This run uses the IHP SG13G2 PDK with a modified .lib file. The gates' delay, capacitance and power values were changed, so the results differ from those of the original IHP SG13G2. The other PDK files (.lef, .gds, wire RC) are unchanged.

**config.mk**
```make
export PLATFORM = ihp-sg13g2
export DESIGN_NAME = alu_cmd_sequencer
export DESIGN_NICKNAME = d
export VERILOG_FILES = /design/src/rtl/alu_cmd_sequencer.sv
export SDC_FILE = /design/constraint.sdc
export NUM_CORES = 1
export LEC_CHECK = 0
export ABC_AREA = 1
export BUFFER_PORTS_ARGS = -buffer_cell sg13g2_buf_4
export CORE_MARGIN = 22
export CORE_UTILIZATION = 30
export DETAILED_ROUTE_END_ITERATION = 6
export LIB_FILES = /design/modified/sg13g2_stdcell_typ_1p20V_25C.lib
export PLACE_DENSITY = 0.59
export SETUP_SLACK_MARGIN = 0.3
export SLEW_MARGIN = 0
export SYNTH_ARGS = -nofsm -noshare
export SYNTH_HDL_FRONTEND = slang
export SYNTH_SLANG_ARGS = --single-unit
```
**constraint.sdc**
```tcl
create_clock -name clk -period 5.9 [get_ports clk]
set_clock_uncertainty 0.05 [all_clocks]
set_input_delay 1.18 -clock clk [delete_from_list [all_inputs] [get_ports clk]]
set_output_delay 1.18 -clock clk [all_outputs]
set_load 0.005 [all_outputs]
```
**src/rtl/alu_cmd_sequencer.sv**
```systemverilog
// alu_cmd_sequencer
//   Initiator side of the ALU operand/opcode interface. It takes one command at a time
//   over a valid/ready channel and answers illegal opcodes directly with an error
//   response. Legal commands drive registered operands into the combinational ALU.
//   Those operands are held for SETTLE_CYC cycles, then alu_out is captured and
//   returned as a single response. The response channel honours backpressure.
//
// Ports
//   clk, rst_n            clock (rising edge) and asynchronous active-low reset
//   cmd_valid/cmd_ready   command handshake; cmd_ready is high only while idle
//   cmd_op, cmd_a, cmd_b  opcode and operands of the offered command
//   alu_op, alu_inA/inB   registered opcode and operands driven to the ALU
//   alu_out               combinational ALU result
//   rsp_valid/rsp_ready   response handshake
//   rsp_data, rsp_zero    captured result and its zero flag
//   rsp_err               response belongs to an illegal opcode
//   issued_cnt, err_cnt   saturating counts of issued and rejected commands
module alu_cmd_sequencer #(
  parameter int unsigned N          = 32,
  parameter int unsigned SETTLE_CYC = 1,
  parameter int unsigned CNT_W      = 16
) (
  input  logic             clk,
  input  logic             rst_n,
  input  logic             cmd_valid,
  output logic             cmd_ready,
  input  logic [3:0]       cmd_op,
  input  logic [N-1:0]     cmd_a,
  input  logic [N-1:0]     cmd_b,
  output logic [3:0]       alu_op,
  output logic [N-1:0]     alu_inA,
  output logic [N-1:0]     alu_inB,
  input  logic [N-1:0]     alu_out,
  output logic             rsp_valid,
  input  logic             rsp_ready,
  output logic [N-1:0]     rsp_data,
  output logic             rsp_zero,
  output logic             rsp_err,
  output logic [CNT_W-1:0] issued_cnt,
  output logic [CNT_W-1:0] err_cnt
);

  // Settle counter holds SETTLE_CYC down to 1.
  localparam int unsigned SettleW = $clog2(SETTLE_CYC + 1);
  localparam logic [SettleW-1:0] SettleLoad = SettleW'(SETTLE_CYC);
  localparam logic [SettleW-1:0] SettleOne  = SettleW'(1);
  localparam logic [CNT_W-1:0]   CntOne     = CNT_W'(1);
  localparam logic [CNT_W-1:0]   CntMax     = {CNT_W{1'b1}};

  typedef enum logic [1:0] {
    StIdle,
    StSettle,
    StResp
  } state_e;

  state_e               state_q;
  logic [SettleW-1:0]   settle_q;
  logic                 op_legal;

  always_comb begin
    op_legal = 1'b0;
    case (cmd_op)
      4'd0, 4'd1, 4'd2, 4'd6, 4'd7, 4'd12, 4'd13: op_legal = 1'b1;
      default:                                    op_legal = 1'b0;
    endcase
  end

  assign cmd_ready = (state_q == StIdle);

  always_ff @(posedge clk or negedge rst_n) begin
    if (!rst_n) begin
      state_q    <= StIdle;
      settle_q   <= '0;
      alu_op     <= '0;
      alu_inA    <= '0;
      alu_inB    <= '0;
      rsp_valid  <= 1'b0;
      rsp_data   <= '0;
      rsp_zero   <= 1'b0;
      rsp_err    <= 1'b0;
      issued_cnt <= '0;
      err_cnt    <= '0;
    end else begin
      unique case (state_q)
        StIdle: begin
          if (cmd_valid) begin
            if (op_legal) begin
              alu_op   <= cmd_op;
              alu_inA  <= cmd_a;
              alu_inB  <= cmd_b;
              settle_q <= SettleLoad;
              if (issued_cnt != CntMax) begin
                issued_cnt <= issued_cnt + CntOne;
              end
              state_q  <= StSettle;
            end else begin
              // Illegal opcode never reaches the ALU; answer straight away.
              rsp_err   <= 1'b1;
              rsp_data  <= '0;
              rsp_zero  <= 1'b0;
              rsp_valid <= 1'b1;
              if (err_cnt != CntMax) begin
                err_cnt <= err_cnt + CntOne;
              end
              state_q   <= StResp;
            end
          end
        end

        StSettle: begin
          settle_q <= settle_q - SettleOne;
          if (settle_q == SettleOne) begin
            rsp_data  <= alu_out;
            rsp_zero  <= (alu_out == '0);
            rsp_err   <= 1'b0;
            rsp_valid <= 1'b1;
            state_q   <= StResp;
          end
        end

        StResp: begin
          if (rsp_ready) begin
            rsp_valid <= 1'b0;
            state_q   <= StIdle;
          end
        end

        default: begin
          state_q <= StIdle;
        end
      endcase
    end
  end

  // Response payload must not move while the consumer stalls.
  property p_rsp_stable;
    @(posedge clk) disable iff (!rst_n)
      (rsp_valid && !rsp_ready) |=>
        (rsp_valid && $stable(rsp_data) && $stable(rsp_zero) && $stable(rsp_err));
  endproperty
  a_rsp_stable: assert property (p_rsp_stable);

  // ALU inputs only change on a legal accept.
  property p_alu_hold;
    @(posedge clk) disable iff (!rst_n)
      !(cmd_valid && cmd_ready && op_legal) |=>
        ($stable(alu_op) && $stable(alu_inA) && $stable(alu_inB));
  endproperty
  a_alu_hold: assert property (p_alu_hold);

  // Commands and responses never overlap.
  property p_no_overlap;
    @(posedge clk) disable iff (!rst_n)
      cmd_ready |-> !rsp_valid;
  endproperty
  a_no_overlap: assert property (p_no_overlap);

endmodule

```
**ihp-sg13g2_excerpts/config.mk**
```make
# Some lines of ihp-sg13g2/config.mk
# A value set with ?= is a default, which the design's own settings replace.
export DONT_USE_CELLS += \
sg13g2_lgcp_1 \
sg13g2_sighold \
sg13g2_slgcp_1 \
sg13g2_dfrbp_2
export IO_PLACER_V ?= Metal2
export IO_PLACER_H ?= Metal3
export MIN_ROUTING_LAYER    ?= Metal2
export MAX_ROUTING_LAYER    ?= Metal5
```
**ihp-sg13g2_excerpts/tech.lef**
```lef
# Some lines of ihp-sg13g2/lef/sg13g2_tech.lef
LAYER Metal2
  TYPE ROUTING ;
  DIRECTION VERTICAL ;
  PITCH 0.48 ;
  WIDTH 0.20 ;
END Metal2
LAYER Metal3
  TYPE ROUTING ;
  DIRECTION HORIZONTAL ;
  PITCH 0.42 ;
  WIDTH 0.20 ;
END Metal3
LAYER Metal4
  TYPE ROUTING ;
  DIRECTION VERTICAL ;
  PITCH 0.48 ;
  WIDTH 0.20 ;
END Metal4
LAYER Metal5
  TYPE ROUTING ;
  DIRECTION HORIZONTAL ;
  PITCH 0.42 ;
  WIDTH 0.20 ;
END Metal5
# Some lines of ihp-sg13g2/lef/sg13g2_stdcell.lef
SITE CoreSite
  CLASS CORE ;
  SIZE 0.48 BY 3.78 ;
END CoreSite
```
**ihp-sg13g2_excerpts/setRC.tcl**
```tcl
# Some lines of ihp-sg13g2/setRC.tcl
# Resistance in kohm and capacitance in pF, per um of wire. Final timing uses extracted values instead.
set_layer_rc -layer Metal2 -resistance 2.53519E-03 -capacitance 1.69121E-04
set_layer_rc -layer Metal3 -resistance 1.54329E-03 -capacitance 1.82832E-04
set_layer_rc -layer Metal4 -resistance 6.31424E-04 -capacitance 1.66454E-04
set_layer_rc -layer Metal5 -resistance 6.84051E-04 -capacitance 8.57431E-05
set_wire_rc -signal -resistance 2.07259E-03 -capacitance 1.73072E-04
set_wire_rc -clock -resistance 2.48603E-03 -capacitance 1.44812E-04
```
**ihp-sg13g2_excerpts/modified/cells.lib**
```liberty
/* modified .lib (not the original values) */
/* An excerpt, not the whole library; the values are the modified ones that the flow read. Cells:
   for some kinds of gate, the type with the most total area after synthesis (run 1). Some cells of
   the worst setup path after synthesis (run 1) are included. Some of that path's arcs have their
   delay table, with only the index points near the path's slews and loads. Of an arc's conditions,
   only those that set its delay on the path are kept. The other tables are samples, cut to their
   first index points. Everything else is left out. */
/* /design/modified/sg13g2_stdcell_typ_1p20V_25C.lib (modified) */
library (sg13g2_stdcell_typ_1p20V_25C) {
  delay_model : table_lookup;
  capacitive_load_unit (1,pf);
  leakage_power_unit : "1pW";
  time_unit : "1ns";
  voltage_unit : "1V";
  nom_voltage : 1.2;
  power_lut_template (POWER_7x7ds1) {
    variable_1 : input_transition_time;
    variable_2 : total_output_net_capacitance;
  }
  lu_table_template (TIMING_DELAY_7x7ds1) {
    variable_1 : input_net_transition;
    variable_2 : total_output_net_capacitance;
  }
  power_lut_template (passive_POWER_7x1ds1) {
    variable_1 : input_transition_time;
  }
  cell (sg13g2_a21o_1) {
    area : 12.7008;
    cell_leakage_power : 107.641;
    pin (X) {
      direction : "output";
      function : "((A1*A2)+B1)";
      timing () {
        related_pin : "A1";
        timing_sense : positive_unate;
        timing_type : combinational;
        cell_rise (TIMING_DELAY_7x7ds1) {
          index_1 ("0.0186, 0.0966, 0.174");
          index_2 ("0.001, 0.0234");
          values ( \
            "0.110653, 0.2075", \
            "0.159801, 0.256819", \
            "0.194632, 0.293188" \
          );
        }
      }
    }
    pin (A1) {
      direction : "input";
      capacitance : 0.00301651;
      rise_capacitance : 0.00300808;
      fall_capacitance : 0.00302496;
    }
    pin (A2) {
      direction : "input";
      capacitance : 0.00311615;
      rise_capacitance : 0.00316504;
      fall_capacitance : 0.00306724;
    }
    pin (B1) {
      direction : "input";
      capacitance : 0.00292111;
      rise_capacitance : 0.00299252;
      fall_capacitance : 0.00284971;
    }
  }
  cell (sg13g2_and2_1) {
    area : 9.072;
    cell_leakage_power : 56.4201;
    pin (X) {
      direction : "output";
      function : "(A*B)";
      timing () {
        related_pin : "A";
        timing_sense : positive_unate;
        timing_type : combinational;
        cell_rise (TIMING_DELAY_7x7ds1) {
          index_1 ("0.0186, 0.0966");
          index_2 ("0.001, 0.0234");
          values ( \
            "0.102098, 0.208026", \
            "0.15167, 0.259097" \
          );
        }
      }
    }
    pin (A) {
      direction : "input";
      capacitance : 0.00251713;
      rise_capacitance : 0.00251893;
      fall_capacitance : 0.00251533;
    }
    pin (B) {
      direction : "input";
      capacitance : 0.00251076;
      rise_capacitance : 0.0025636;
      fall_capacitance : 0.00245791;
    }
  }
  cell (sg13g2_buf_1) {
    area : 7.2576;
    cell_leakage_power : 57.3648;
    pin (X) {
      direction : "output";
      function : "A";
    }
    pin (A) {
      direction : "input";
      capacitance : 0.00208232;
      rise_capacitance : 0.00210931;
      fall_capacitance : 0.00205533;
    }
  }
  cell (sg13g2_buf_2) {
    area : 9.072;
    pin (X) {
      direction : "output";
      function : "A";
      timing () {
        related_pin : "A";
        timing_sense : positive_unate;
        timing_type : combinational;
        cell_rise (TIMING_DELAY_7x7ds1) {
          index_1 ("0.0966, 0.174, 0.3294");
          index_2 ("0.001, 0.0468, 0.078");
          values ( \
            "0.107535, 0.189431, 0.239706", \
            "0.135393, 0.218993, 0.269345", \
            "0.175711, 0.264175, 0.313706" \
          );
        }
      }
    }
    pin (A) {
      direction : "input";
      capacitance : 0.00240972;
      rise_capacitance : 0.00244996;
      fall_capacitance : 0.00236948;
    }
  }
  cell (sg13g2_dfrbpq_1) {
    area : 48.9888;
    cell_leakage_power : 204.206;
    pin (Q) {
      direction : "output";
      function : "IQ";
      timing () {
        related_pin : "CLK";
        timing_sense : non_unate;
        timing_type : rising_edge;
        cell_rise (TIMING_DELAY_7x7ds1) {
          index_1 ("0.0186, 0.0966, 0.174");
          index_2 ("0.001, 0.0234, 0.039");
          values ( \
            "0.211021, 0.299101, 0.357577", \
            "0.261742, 0.350598, 0.409231", \
            "0.296395, 0.385088, 0.443706" \
          );
        }
      }
    }
    pin (CLK) {
      direction : "input";
      capacitance : 0.00221574;
      rise_capacitance : 0.00237548;
      fall_capacitance : 0.00202938;
      internal_power () {
        rise_power (passive_POWER_7x1ds1) {
          index_1 ("0.0186, 0.0966, 0.174");
          values ( \
            "0.00629668, 0.00607648, 0.00609153" \
          );
        }
      }
    }
    pin (D) {
      direction : "input";
      capacitance : 0.0011357;
      rise_capacitance : 0.00112762;
      fall_capacitance : 0.00114378;
    }
    pin (RESET_B) {
      direction : "input";
      capacitance : 0.00406933;
      rise_capacitance : 0.00407727;
      fall_capacitance : 0.0040627;
    }
    ff (IQ,IQN) {
      clear : "RESET_B'";
      clocked_on : "CLK";
      next_state : "D";
    }
  }
  cell (sg13g2_inv_1) {
    area : 5.4432;
    cell_leakage_power : 35.2818;
    pin (Y) {
      direction : "output";
      function : "!(A)";
      timing () {
        related_pin : "A";
        timing_sense : negative_unate;
        timing_type : combinational;
        cell_rise (TIMING_DELAY_7x7ds1) {
          index_1 ("0.0186, 0.0966, 0.174");
          index_2 ("0.001, 0.0234");
          values ( \
            "0.0357826, 0.147721", \
            "0.0693101, 0.221639", \
            "0.0860592, 0.280192" \
          );
        }
      }
    }
    pin (A) {
      direction : "input";
      capacitance : 0.00318287;
      rise_capacitance : 0.00324031;
      fall_capacitance : 0.00312544;
    }
  }
  cell (sg13g2_mux2_1) {
    area : 18.144;
    cell_leakage_power : 98.5356;
    pin (X) {
      direction : "output";
      function : "(!S*A0)+(S*A1)";
      timing () {
        related_pin : "A0";
        timing_sense : positive_unate;
        timing_type : combinational;
        cell_rise (TIMING_DELAY_7x7ds1) {
          index_1 ("0.0186, 0.0966, 0.174");
          index_2 ("0.001, 0.0234");
          values ( \
            "0.14075, 0.266564", \
            "0.20402, 0.330426", \
            "0.247074, 0.375072" \
          );
        }
      }
      internal_power () {
        related_pin : "S";
        rise_power (POWER_7x7ds1) {
          index_1 ("0.0186, 0.0966, 0.174");
          index_2 ("0.001, 0.0234");
          values ( \
            "0.00499222, 0.00520155", \
            "0.00494199, 0.0051407", \
            "0.00492483, 0.0050846" \
          );
        }
      }
    }
    pin (A0) {
      direction : "input";
      capacitance : 0.00289177;
      rise_capacitance : 0.00293593;
      fall_capacitance : 0.0028476;
    }
    pin (A1) {
      direction : "input";
      capacitance : 0.00299999;
      rise_capacitance : 0.00304398;
      fall_capacitance : 0.00295601;
    }
    pin (S) {
      direction : "input";
      capacitance : 0.00525232;
      rise_capacitance : 0.00530045;
      fall_capacitance : 0.00520419;
    }
  }
  cell (sg13g2_nand2_1) {
    area : 7.2576;
    cell_leakage_power : 54.4346;
    pin (Y) {
      direction : "output";
      function : "!(A*B)";
      timing () {
        related_pin : "A";
        timing_sense : negative_unate;
        timing_type : combinational;
        cell_fall (TIMING_DELAY_7x7ds1) {
          index_1 ("0.0186, 0.0966");
          index_2 ("0.001, 0.0234");
          values ( \
            "0.0340687, 0.14028", \
            "0.0598123, 0.187127" \
          );
        }
      }
      timing () {
        related_pin : "B";
        timing_sense : negative_unate;
        timing_type : combinational;
        cell_rise (TIMING_DELAY_7x7ds1) {
          index_1 ("0.0186, 0.0966");
          index_2 ("0.001, 0.0234, 0.039");
          values ( \
            "0.0299214, 0.101968, 0.150896", \
            "0.0590274, 0.150824, 0.201155" \
          );
        }
      }
      internal_power () {
        related_pin : "B";
        rise_power (POWER_7x7ds1) {
          index_1 ("0.0186, 0.0966");
          index_2 ("0.001, 0.0234, 0.039");
          values ( \
            "0.00186061, 0.00200133, 0.00197779", \
            "0.0017151, 0.00187149, 0.00187645" \
          );
        }
      }
    }
    pin (A) {
      direction : "input";
      capacitance : 0.00239532;
      rise_capacitance : 0.00242994;
      fall_capacitance : 0.0023607;
    }
    pin (B) {
      direction : "input";
      capacitance : 0.00247184;
      rise_capacitance : 0.0025697;
      fall_capacitance : 0.00237397;
    }
  }
  cell (sg13g2_nand3_1) {
    area : 9.072;
    pin (Y) {
      direction : "output";
      function : "!(A*B*C)";
      timing () {
        related_pin : "C";
        timing_sense : negative_unate;
        timing_type : combinational;
        cell_rise (TIMING_DELAY_7x7ds1) {
          index_1 ("0.0186, 0.0966, 0.174");
          index_2 ("0.001, 0.0234");
          values ( \
            "0.0354669, 0.10836", \
            "0.0697816, 0.157739", \
            "0.0895861, 0.197974" \
          );
        }
      }
    }
    pin (A) {
      direction : "input";
      capacitance : 0.00239021;
      rise_capacitance : 0.00242006;
      fall_capacitance : 0.00236035;
    }
    pin (B) {
      direction : "input";
      capacitance : 0.00249788;
      rise_capacitance : 0.00258538;
      fall_capacitance : 0.00241038;
    }
    pin (C) {
      direction : "input";
      capacitance : 0.00247271;
      rise_capacitance : 0.00257321;
      fall_capacitance : 0.00237221;
    }
  }
  cell (sg13g2_nor2b_2) {
    area : 12.7008;
    cell_leakage_power : 151.131;
    pin (Y) {
      direction : "output";
      function : "!(A+!B_N)";
      timing () {
        related_pin : "A";
        timing_sense : negative_unate;
        timing_type : combinational;
        cell_rise (TIMING_DELAY_7x7ds1) {
          index_1 ("0.0186, 0.0966, 0.174");
          index_2 ("0.001, 0.0468, 0.078");
          values ( \
            "0.05192, 0.282091, 0.434485", \
            "0.086706, 0.341791, 0.494421", \
            "0.104278, 0.398539, 0.553347" \
          );
        }
      }
    }
    pin (A) {
      direction : "input";
      capacitance : 0.0055015;
      rise_capacitance : 0.00565314;
      fall_capacitance : 0.00534987;
    }
    pin (B_N) {
      direction : "input";
      capacitance : 0.00260006;
      rise_capacitance : 0.00264327;
      fall_capacitance : 0.00255684;
    }
  }
  cell (sg13g2_o21ai_1) {
    area : 9.072;
    cell_leakage_power : 48.1232;
    pin (Y) {
      direction : "output";
      function : "!((A1+A2)*B1)";
      timing () {
        related_pin : "B1";
        timing_sense : negative_unate;
        timing_type : combinational;
        when : "(!A1 * A2)";
        cell_fall (TIMING_DELAY_7x7ds1) {
          index_1 ("0.0186, 0.0966");
          index_2 ("0.001, 0.0234");
          values ( \
            "0.0494627, 0.203182", \
            "0.0831363, 0.267146" \
          );
        }
      }
    }
    pin (A1) {
      direction : "input";
      capacitance : 0.00306811;
      rise_capacitance : 0.0031524;
      fall_capacitance : 0.00298382;
    }
    pin (A2) {
      direction : "input";
      capacitance : 0.00303995;
      rise_capacitance : 0.00321006;
      fall_capacitance : 0.00286983;
    }
    pin (B1) {
      direction : "input";
      capacitance : 0.00292076;
      rise_capacitance : 0.00300265;
      fall_capacitance : 0.00283887;
    }
  }
  cell (sg13g2_xnor2_1) {
    area : 14.5152;
    cell_leakage_power : 95.4358;
    pin (Y) {
      direction : "output";
      function : "!(A^B)";
      timing () {
        related_pin : "A";
        timing_sense : non_unate;
        timing_type : combinational;
        cell_rise (TIMING_DELAY_7x7ds1) {
          index_1 ("0.0186, 0.0966, 0.174");
          index_2 ("0.001, 0.0234, 0.039");
          values ( \
            "0.0799623, 0.27403, 0.40623", \
            "0.120449, 0.321317, 0.454052", \
            "0.145599, 0.362159, 0.496041" \
          );
        }
      }
    }
    pin (A) {
      direction : "input";
      capacitance : 0.00562179;
      rise_capacitance : 0.00565498;
      fall_capacitance : 0.0055886;
    }
    pin (B) {
      direction : "input";
      capacitance : 0.00508831;
      rise_capacitance : 0.00510961;
      fall_capacitance : 0.00506701;
    }
  }
}
```
# results with the modified .lib
# == Cells and area after synthesis (run 1), for the excerpt's cell types ==
# synth_cells_by_type
cell,n,total_area_um2
dfrbpq_1,138,6760.5
mux2_1,66,1197.5
nand2_1,100,725.8
nand3_1,38,344.7
o21ai_1,36,326.6
inv_1,49,266.7
xnor2_1,15,217.7
buf_1,13,94.3
nor2b_2,6,76.2
buf_2,4,36.3
a21o_1,2,25.4
and2_1,2,18.1
other types (14),75,910.8
all cells,544,11000.7

# == Worst setup path after synthesis (run 1), arc by arc ==
# No wires, ideal clock.
# synth_launch
kind,input-to-reg
input_arrival_ns,1.1800
# synth_arcs
cell,arc,edge_in_out,input_transition_ns,load_cap_pF,arc_delay_ns
inv_1,A to Y,fall to rise,0.0000,0.0056,0.0487
nand2_1,A to Y,rise to fall,0.0470,0.0052,0.0650
nand3_1,C to Y,fall to rise,0.0530,0.0030,0.0577
o21ai_1,B1 to Y,rise to fall,0.0438,0.0042,0.0837
nand2_1,A to Y,fall to rise,0.0805,0.0058,0.0644
nand2b_1,B to Y,rise to fall,0.0580,0.0031,0.0669
inv_1,A to Y,fall to rise,0.0420,0.0059,0.0731
nand2_1,A to Y,rise to fall,0.0636,0.0024,0.0562
buf_2,A to X,fall to fall,0.0395,0.0211,0.1126
inv_1,A to Y,fall to rise,0.0521,0.0077,0.0890
nand2_1,A to Y,rise to fall,0.0790,0.0089,0.0970
inv_1,A to Y,fall to rise,0.0801,0.0227,0.2016
buf_2,A to X,rise to rise,0.1839,0.0262,0.1842
nand3_1,B to Y,rise to fall,0.0790,0.0024,0.0928
nand2_1,B to Y,fall to rise,0.0609,0.0011,0.0462
# synth_path_end
arrival_time_ns,2.5191
t_required_ns,5.6892
path_slack_ns,3.1701

# results with the modified .lib
==> results of run 1 <==
critical path, delay by kind of cell (launching register included):
kind          cells  cell delay [ns]
simple gates     10             2.05
buf+inv           2             0.48
flops             1             0.31
Yosys cell counts (all sizes together):
cell,count
a21o,2
a22oi,1
and2,2
buf,24
dfrbpq,138
inv,51
mux2,66
nand2,122
nand2b,8
nand3,38
nand3b,3
nand4,11
nor2,5
nor2b,6
nor3,2
nor4,4
o21ai,36
xnor2,15
xor2,10
stage by stage:
| stage | hold slack [ns] | util, % | power (uW) | instances | cell area, um2 |
|---|---|---|---|---|---|
| floorplan | 0.315 | - | 1360 | 544 | 11000 |
| CTS | 0.352 | 44.6 | 2670 | 867 | 16100 |
| finish | 0.348 | 44.6 | 2620 | 867 | 16100 |
| detailed placement | 0.338 | 40.2 | 1830 | 808 | 14500 |
| global route | 0.371 | 44.6 | 2810 | 867 | 16100 |
| global placement | 0.329 | 40.2 | 1830 | 808 | 14500 |
per-layer routing:
metal,share of wire [%],vias up
Metal3,47,26
Metal2,52,2137
Metal5,0,-
Metal1,-,2533
Metal4,0.79,0
flip-flops by register name (all words and copies together) (netlist names):
name,flops
alu_inA,32
alu_inB,32
rsp_data,32
err_cnt,16
issued_cnt,16
alu_op,4
state_q,2
rsp_err,1
rsp_valid,1
rsp_zero,1
settle_q,1
logic make-up (layout without fill, tap and decap cells):
| kind of cell | after synthesis | in the layout |
|---|---|---|
| AND/OR/NAND/NOR | 201 | 201 |
| buffers and inverters | 75 | 398 |
| AO/OA/AOI/OAI | 39 | 39 |
| multiplexers | 66 | 66 |
| flip-flops | 138 | 138 |
| XOR/XNOR | 25 | 25 |
final cells by class:
| type | count | area [um2] | share of cell area (%) |
|---|---|---|---|
| flip-flops and latches | 138 | 6760 | 41.9 |
| repair buffers | 288 | 3820 | 23.7 |
| multi-input cells | 331 | 3660 | 22.7 |
| clock buffers | 59 | 1590 | 9.89 |
| inverters | 51 | 285 | 1.77 |
path summary, 6_finish.rpt:
kind,from,cells after the start,endpoint,slack (ns)
worst max-delay path,issued_cnt[2],12,issued_cnt[3],2.84
worst min-delay path,issued_cnt[15],1,issued_cnt[15],0.35
worst max register to register,issued_cnt[2],12,issued_cnt[3],2.84
worst min register to register,issued_cnt[15],1,issued_cnt[15],0.35
max in group asynchronous,rst_n,5,issued_cnt[15],3.72
min in group asynchronous,rst_n,1,rsp_data[24],1.00
power by group through the flow:
stage / clock, uW / combinational [uW] / sequential [uW]
2_1_floorplan: 0 / 242 / 1120
3_3_place_gp: 0 / 677 / 1150
3_5_place_dp: 0 / 684 / 1150
4_1_cts: 840 / 686 / 1150
5_1_grt: 888 / 745 / 1170
6_report: 819 / 663 / 1140
==> results.cfg, run 1 <==
[floorplan]
num_rows = 50
io_pins = 240
coreArea_um2 = 36100
num_tap_cells = 0
die_w_um = 235
initial_core_util_pct = 30.5
die_area_um2 = 55500
die_y_um = 235

[timing]
setup_violations = 0
slew_headroom_pct = 76.0
drv_slew = 0
rsz0062_at_grt = false
drv_fanout = 1
setup_ws_ns = 2.84
fmax_mhz = 327
setup_tns_ns = 0
worst_slew_pin_slew_ns = 0.601
min_period_over_period_pct = 51.9
finalHoldViolCount = 0
fin_crit_ns = 3.06

[synth]
ys_warn_count = 1
synthDistinctLibCells = 26
synth_cells = 544
synth_comb_area_leader = simple AND/OR/NAND/NOR gates
synth-simple-area-share_pct = 15.8
syn_avg_cell_area_um2 = 20.2
ys_seq_elements = 138
synth.yosys.seq_area_share_pct = 61.5
syn-cell-area_um2 = 11000
syn-num-nets = 648
yosys.area.top_type = dfrbpq_1
muxShareOfSynthArea_pct = 10.9
synthTopCellsByArea = dfrbpq_1, mux2_1, nand2_1
synth-compound-area-share_pct = 3.30
synth_top_area_share_pct = 61.5
synthXorXnorAreaFrac_pct = 3.30

[final_layout]
final_cell_mix = buf_4, dfrbpq_1, nand2_1, mux2_1
insertedDiodeCount = 0
area_growth_pct = 46.5
final_nets = 963
fill_cells = 2089
mostFrequentLayoutCell = buf_4
drive_gt1_share_pct = 37.8

[cts]
insertion_delay_ns = 0.42
root_buffer = buf_8
cts_tree = built
post-cts-setup-buffers = 0
post_cts_resized = 0
cts_hold_buf = 0
clock_path_buffers = 3
cts_max_level = 5
clkTransAtPathRegs_ns = 0.03
cts.sinks = 138
cts-buffers-inserted = 49

[global_routing]
grt_pass1_vias = 5209
antenna_found_initial = 0
metal2_usage_pct = 15.6
overflow = 0
grt_usage_pct = 6.49
busiest_layer = Metal2
metal4_usage_pct = 0
grt_max_degree = 17
grt_pass1_wl_mm = 40.0
grtUsagemetal3_pct = 10.9

[placed_design]
io_buffers = 239
dp_slack_ns = 2.38
place_hpwl_mm = 21.8
gp_congestion = 0.581

[routing]
metal2Wirelength_mm = 14.0
metal3_wirelength_mm = 12.8
wire_per_inst_um = 31.1
wl_metal4_um = 212
drtIter0Drc = 157
route.vias.total = 4696
ant_nets = 0
drt-total-wl_mm = 27.0
drc = 0
vias_per_cell = 5.42
first_pass_iters = 4

[setup_path]
worst_ep_required_time_ns = 6.10
crit_type = flip-flop to flip-flop
critical_path.max_fanout = 8
cp_slowest_cell = nand4_1
worstPathCellList = nand3_1 > nor2b_2 > nand4_1 > nor2b_2 > nand4_1 > nor2b_2 > nand4_1 > nand2_2 > buf_1 > buf_1 > nand2_2 > nand2_2
arrival_ns = 3.26
slowest_delay_ns = 0.37
worstSetupStartpointType = flip-flop
crit_path_end_kind = flip-flop

[pwr]
powerDensity_nw_per_um2 = 163
total_leakage_power_uw = 0.605
comb_power_share_pct = 25.3
power_frac_clock_pct = 31.2
ir_drop_uv = 3920
power.share.sequential_pct = 43.5
p_switching_uw = 763
intPower_uw = 1860
p_sw_share_pct = 29.1

[status]
violations = fanout limit
outcome = complete, but fails checks

[hold_path]
hold_path_class = flip-flop to flip-flop

[run]
maxCapViolations = 0
Power figures use the tool's default switching activity.
==> run 2: changes to the inputs <==
--- a/config.mk
+++ b/config.mk
@@ -11,7 +11,7 @@
 export CORE_UTILIZATION = 30
 export DETAILED_ROUTE_END_ITERATION = 6
 export LIB_FILES = /design/modified/sg13g2_stdcell_typ_1p20V_25C.lib
-export PLACE_DENSITY = 0.59
+export PLACE_DENSITY = 0.61
 export SETUP_SLACK_MARGIN = 0.3
 export SLEW_MARGIN = 0
 export SYNTH_ARGS = -nofsm -noshare
==> constraint.sdc (replaced) <==
create_clock -name clk -period 2.8 [get_ports clk]
set_clock_uncertainty 0.05 [all_clocks]
set_input_delay 0.56 -clock clk [delete_from_list [all_inputs] [get_ports clk]]
set_output_delay 0.56 -clock clk [all_outputs]
set_load 0.005 [all_outputs]
# results with the modified .lib
==> results.cfg, run 2 (synthesis gave the netlist of run 1 again) <==
[status]
outcome = complete, but fails checks
violations = fanout limit

[routing]
vias_per_cell = 5.37
wire_per_inst_um = 30.7
ant_nets = 0
metal2Wirelength_mm = 12.9
drt-total-wl_mm = 27.3
wl_metal4_um = 216
drc = 0
metal3_wirelength_mm = 14.3
first_pass_iters = 6
drtIter0Drc = 189
top_layer = Metal4
route.vias.total = 4788

[cts]
cts-buffers-inserted = 49
insertion_delay_ns = 0.42
cts_tree = built
clock_path_buffers = 3
root_buffer = buf_8
clkTransAtPathRegs_ns = 0.03
cts.sinks = 138
cts_max_level = 5

[floorplan]
coreArea_um2 = 36100
num_tap_cells = 0
num_rows = 50
die_y_um = 235
die_area_um2 = 55500
initial_core_util_pct = 30.5
die_w_um = 235
io_pins = 240

[global_routing]
overflow = 0
grt_max_degree = 17
grt_pass1_wl_mm = 39.7
grt_pass1_vias = 5256
antenna_found_initial = 0
grt_usage_pct = 6.48

[placed_design]
gp_congestion = 0.587
place_hpwl_mm = 22.1
io_buffers = 239

[final_layout]
multi_input_comb_area_um2 = 3660
final_nets = 988
final_util_pct = 45.2
seq_area_um2 = 6760
mostFrequentLayoutCell = buf_4
top_regs = alu_inA x32, alu_inB x32, rsp_data x32
area_growth_pct = 48.4
final_cell_mix = buf_4, dfrbpq_1, nand2_1, buf_1, mux2_1
fill_cells = 2102
insertedDiodeCount = 0
drive_gt1_share_pct = 37.8

[setup_path]
worstSetupStartpointType = flip-flop
crit_type = flip-flop to flip-flop
critical_path.max_fanout = 8
worst_ep_required_time_ns = 3.01
arrival_ns = 2.49
crit_path_end_kind = flip-flop
critPathLaunch = err_cnt[0]
r2r_start = err_cnt[0]

[timing]
fin_crit_ns = 2.28
worst_slew_pin_slew_ns = 0.606
min_period_over_period_pct = 81.5
rsz0062_at_grt = false
drv_slew = 0
setup_violations = 0
finalHoldViolCount = 0
setup_tns_ns = 0
drv_fanout = 1
slew_headroom_pct = 75.8
fmax_mhz = 438

[run]
maxCapViolations = 0

[hold_path]
worstHoldStart = alu_op[2]
hold_path_class = flip-flop to flip-flop

[pwr]
powerDensity_nw_per_um2 = 341
ir_drop_uv = 7490
total_leakage_power_uw = 0.599
[run 2: timing repair]
action | 4_1_cts | 5_1_grt
hold endpoints to repair | 0 | 0
endpoints found under the setup margin | 8 | 31
hold buffers | 0 | 0
gates resized for setup | 0 | 4
setup buffers | 2 | 9
pin swaps | 1 | 5
[run 2: worst max-delay path, cell delays in order, from the launching register on]
cell	delay, ns
dfrbpq_1	0.32
nand3_1	0.19
nor2b_2	0.17
nand4_1	0.21
nor2b_2	0.15
nand4_1	0.24
nor2b_2	0.17
nand4_1	0.20
buf_1	0.15
buf_1	0.16
nand3_1	0.07
nand2_1	0.06
[run 2: stage by stage]
stage	hold WS [ns]	worst slack, ns	cells	cell area (um2)	total power (uW)
after floorplan	0.315	0.659	544	11000	2870
after global placement	0.338	0.243	822	14600	3880
after detailed placement	0.346	0.143	822	14600	3880
after CTS	0.345	0.306	883	16300	5650
after global routing	0.353	0.287	892	16300	5940
final	0.352	0.518	892	16300	5570
[run 2: layout make-up]
class | count | share of cell area, %
Inverter | 51 | 1.76
Multi-Input combinational cell | 331 | 22.4
Clock buffer | 59 | 9.77
Sequential cell | 138 | 41.4
Timing Repair Buffer | 313 | 24.6
[run 2: power breakdown]
part           switching, uW  internal [uW]  total [uW]
combinational            721            742        1460
sequential               269           2110        2380
clock                    652           1070        1730
[run 2: final timing paths]
| check | end | slack (ns) | cells after the start |
|---|---|---|---|
| min in group asynchronous | rsp_data[20] | 0.51 | 2 |
| worst max register to register | err_cnt[5] | 0.52 | 11 |
| max in group asynchronous | alu_inB[31] | 1.52 | 4 |
| worst min-delay path | alu_op[2] | 0.35 | 2 |
| worst min register to register | alu_op[2] | 0.35 | 2 |
| worst max-delay path | err_cnt[5] | 0.52 | 11 |
[run 2: metal layers]
metal | vias up | track usage (%)
Metal2 | 2165 | 14.2
Metal4 | 0 | 0
Metal1 | 2591 | -
Metal3 | 32 | 11.9
Metal5 | - | 0
==> run 3: changes to the inputs <==
--- a/config.mk
+++ b/config.mk
@@ -11,7 +11,7 @@
 export CORE_UTILIZATION = 30
 export DETAILED_ROUTE_END_ITERATION = 6
 export LIB_FILES = /design/modified/sg13g2_stdcell_typ_1p20V_25C.lib
-export PLACE_DENSITY = 0.61
+export PLACE_DENSITY = 0.59
 export SETUP_SLACK_MARGIN = 0.3
 export SLEW_MARGIN = 0
 export SYNTH_ARGS = -nofsm -noshare
==> constraint.sdc (replaced) <==
create_clock -name clk -period 2.25 [get_ports clk]
set_clock_uncertainty 0.05 [all_clocks]
set_input_delay 0.45 -clock clk [delete_from_list [all_inputs] [get_ports clk]]
set_output_delay 0.45 -clock clk [all_outputs]
set_load 0.005 [all_outputs]
# results with the modified .lib
==> results.cfg, run 3 (synthesis gave the netlist of run 1 again) <==
[placed_design]
io_buffers = 239
place_hpwl_mm = 22.6
dp_slack_ns = 0.0851
gp_congestion = 0.570
place_inst = 845

[pwr]
total_leakage_power_uw = 0.580
p_switching_uw = 2110
ir_drop_uv = 9680
intPower_uw = 5030
power_frac_clock_pct = 30.1
comb_power_share_pct = 28.4
p_sw_share_pct = 29.6
powerDensity_nw_per_um2 = 409
power.share.sequential_pct = 41.5
p_total_uw = 7140

[final_layout]
final_cell_mix = buf_4, dfrbpq_1, buf_1, nand2_1, mux2_1
stdcell_count = 980
final_util_pct = 48.4
insertedDiodeCount = 0
fill_cells = 2038
mostFrequentLayoutCell = buf_4
drive_gt1_share_pct = 42.1
final_nets = 1075
area_growth_pct = 58.7
top_regs = alu_inA x32, alu_inB x32, rsp_data x32

[cts]
insertion_delay_ns = 0.41
cts_tree = built
root_buffer = buf_8
clkTransAtPathRegs_ns = 0.03
cts.sinks = 138
clock_path_buffers = 3
cts-buffers-inserted = 49
cts_max_level = 5

[hold_path]
worstHoldStart = rsp_ready
hold_path_class = primary input to flip-flop
whs_path_depth = 3

[routing]
wire_per_inst_um = 29.8
first_pass_iters = 4
drc = 0
drt-total-wl_mm = 29.2
ant_nets = 0
vias_per_cell = 5.22
route.vias.total = 5115
drtIter0Drc = 199

[floorplan]
die_w_um = 235
num_tap_cells = 0
io_pins = 240
num_rows = 50
die_area_um2 = 55500
coreArea_um2 = 36100
die_y_um = 235
initial_core_util_pct = 30.5

[run]
maxCapViolations = 0

[status]
violations = fanout limit
outcome = complete, but fails checks

[global_routing]
grt_pass1_vias = 5452
overflow = 0
antenna_found_initial = 0
grt_max_degree = 17
grt_usage_pct = 6.75
grt_pass1_wl_mm = 41.7

[setup_path]
r2r_start = issued_cnt[0]
crit_type = flip-flop to flip-flop
critical_path.max_fanout = 2
r2r_cells = 20
worstSetupStartpointType = flip-flop
critPathLaunch = issued_cnt[0]
arrival_ns = 2.35
crit_path_end_kind = flip-flop
worst_ep_required_time_ns = 2.45

[timing]
setup_ws_ns = 0.106
drv_slew = 0
fmax_mhz = 466
rsz0062_at_grt = true
drv_fanout = 1
worst_slew_pin_slew_ns = 0.330
setup_violations = 0
fin_crit_ns = 2.14
setup_tns_ns = 0
finalHoldViolCount = 0
min_period_over_period_pct = 95.3
slew_headroom_pct = 86.8
run 3: cell types whose count changed in the layout (fill, tap and decap cells not counted), moves of 3 or more:
cell / change
buf_8: +13
buf_1: +54
dfrbpq_2: +8
buf_4: +4
buf_2: +15
dfrbpq_1: -8
nand2_2: +27
nand2_1: -27
inv_1: -3
run 3: cell type report:
type | instances | area [um2] | area share [%]
Inverter | 51 | 299 | 1.71
Clock buffer | 60 | 1600 | 9.18
Sequential cell | 138 | 6770 | 38.8
Multi-Input combinational cell | 331 | 3780 | 21.7
Timing Repair Buffer | 400 | 5000 | 28.6
run 3: power groups by stage:
| stage | clock [uW] | combinational [uW] | sequential (uW) |
|---|---|---|---|
| final | 2150 | 2030 | 2960 |
| after global routing | 2310 | 2270 | 3040 |
| after CTS | 2190 | 2000 | 2970 |
| after detailed placement | 0 | 1950 | 2990 |
| after global placement | 0 | 1950 | 2970 |
| after floorplan | 0 | 649 | 2940 |
run 3: metrics by stage:
| stage | area [um2] | hold slack [ns] |
|---|---|---|
| floorplan | 11100 | 0.315 |
| global placement | 15000 | 0.334 |
| detailed placement | 15000 | 0.331 |
| CTS | 17000 | 0.225 |
| global route | 17500 | 0.218 |
| finish | 17500 | 0.245 |
run 3: critical path, cell delays in order (launching register included):
cell	delay [ns]
dfrbpq_2	0.24
nand3_1	0.15
buf_1	0.12
buf_1	0.07
buf_1	0.07
buf_1	0.08
buf_1	0.08
buf_1	0.08
buf_1	0.07
buf_1	0.07
buf_1	0.07
buf_1	0.07
buf_1	0.08
buf_1	0.08
buf_1	0.07
buf_1	0.08
buf_1	0.08
buf_1	0.08
xnor2_1	0.10
nand3_1	0.12
nand2_2	0.06
run 3: final timing paths:
path | to | slack (ns)
worst max-delay path | issued_cnt[3] | 0.11
worst min-delay path | state_q[1] | 0.24
worst max register to register | issued_cnt[3] | 0.11
worst min register to register | issued_cnt[15] | 0.34
max in group asynchronous | rsp_data[10] | 1.25
min in group asynchronous | alu_inB[31] | 0.46
run 3: routing by layer:
layer | global-route usage [%] | routed length [um]
Metal4 | 0 | 204
Metal2 | 15.7 | 15400
Metal3 | 11.7 | 13500
Metal5 | 0 | 0
run 3: repair_timing:
item | in CTS | in global routing
endpoints found under the setup margin | 33 | 55
setup buffers | 37 | 38
pin swaps | 8 | 30
hold buffers | 0 | 0
resized for setup | 11 | 44
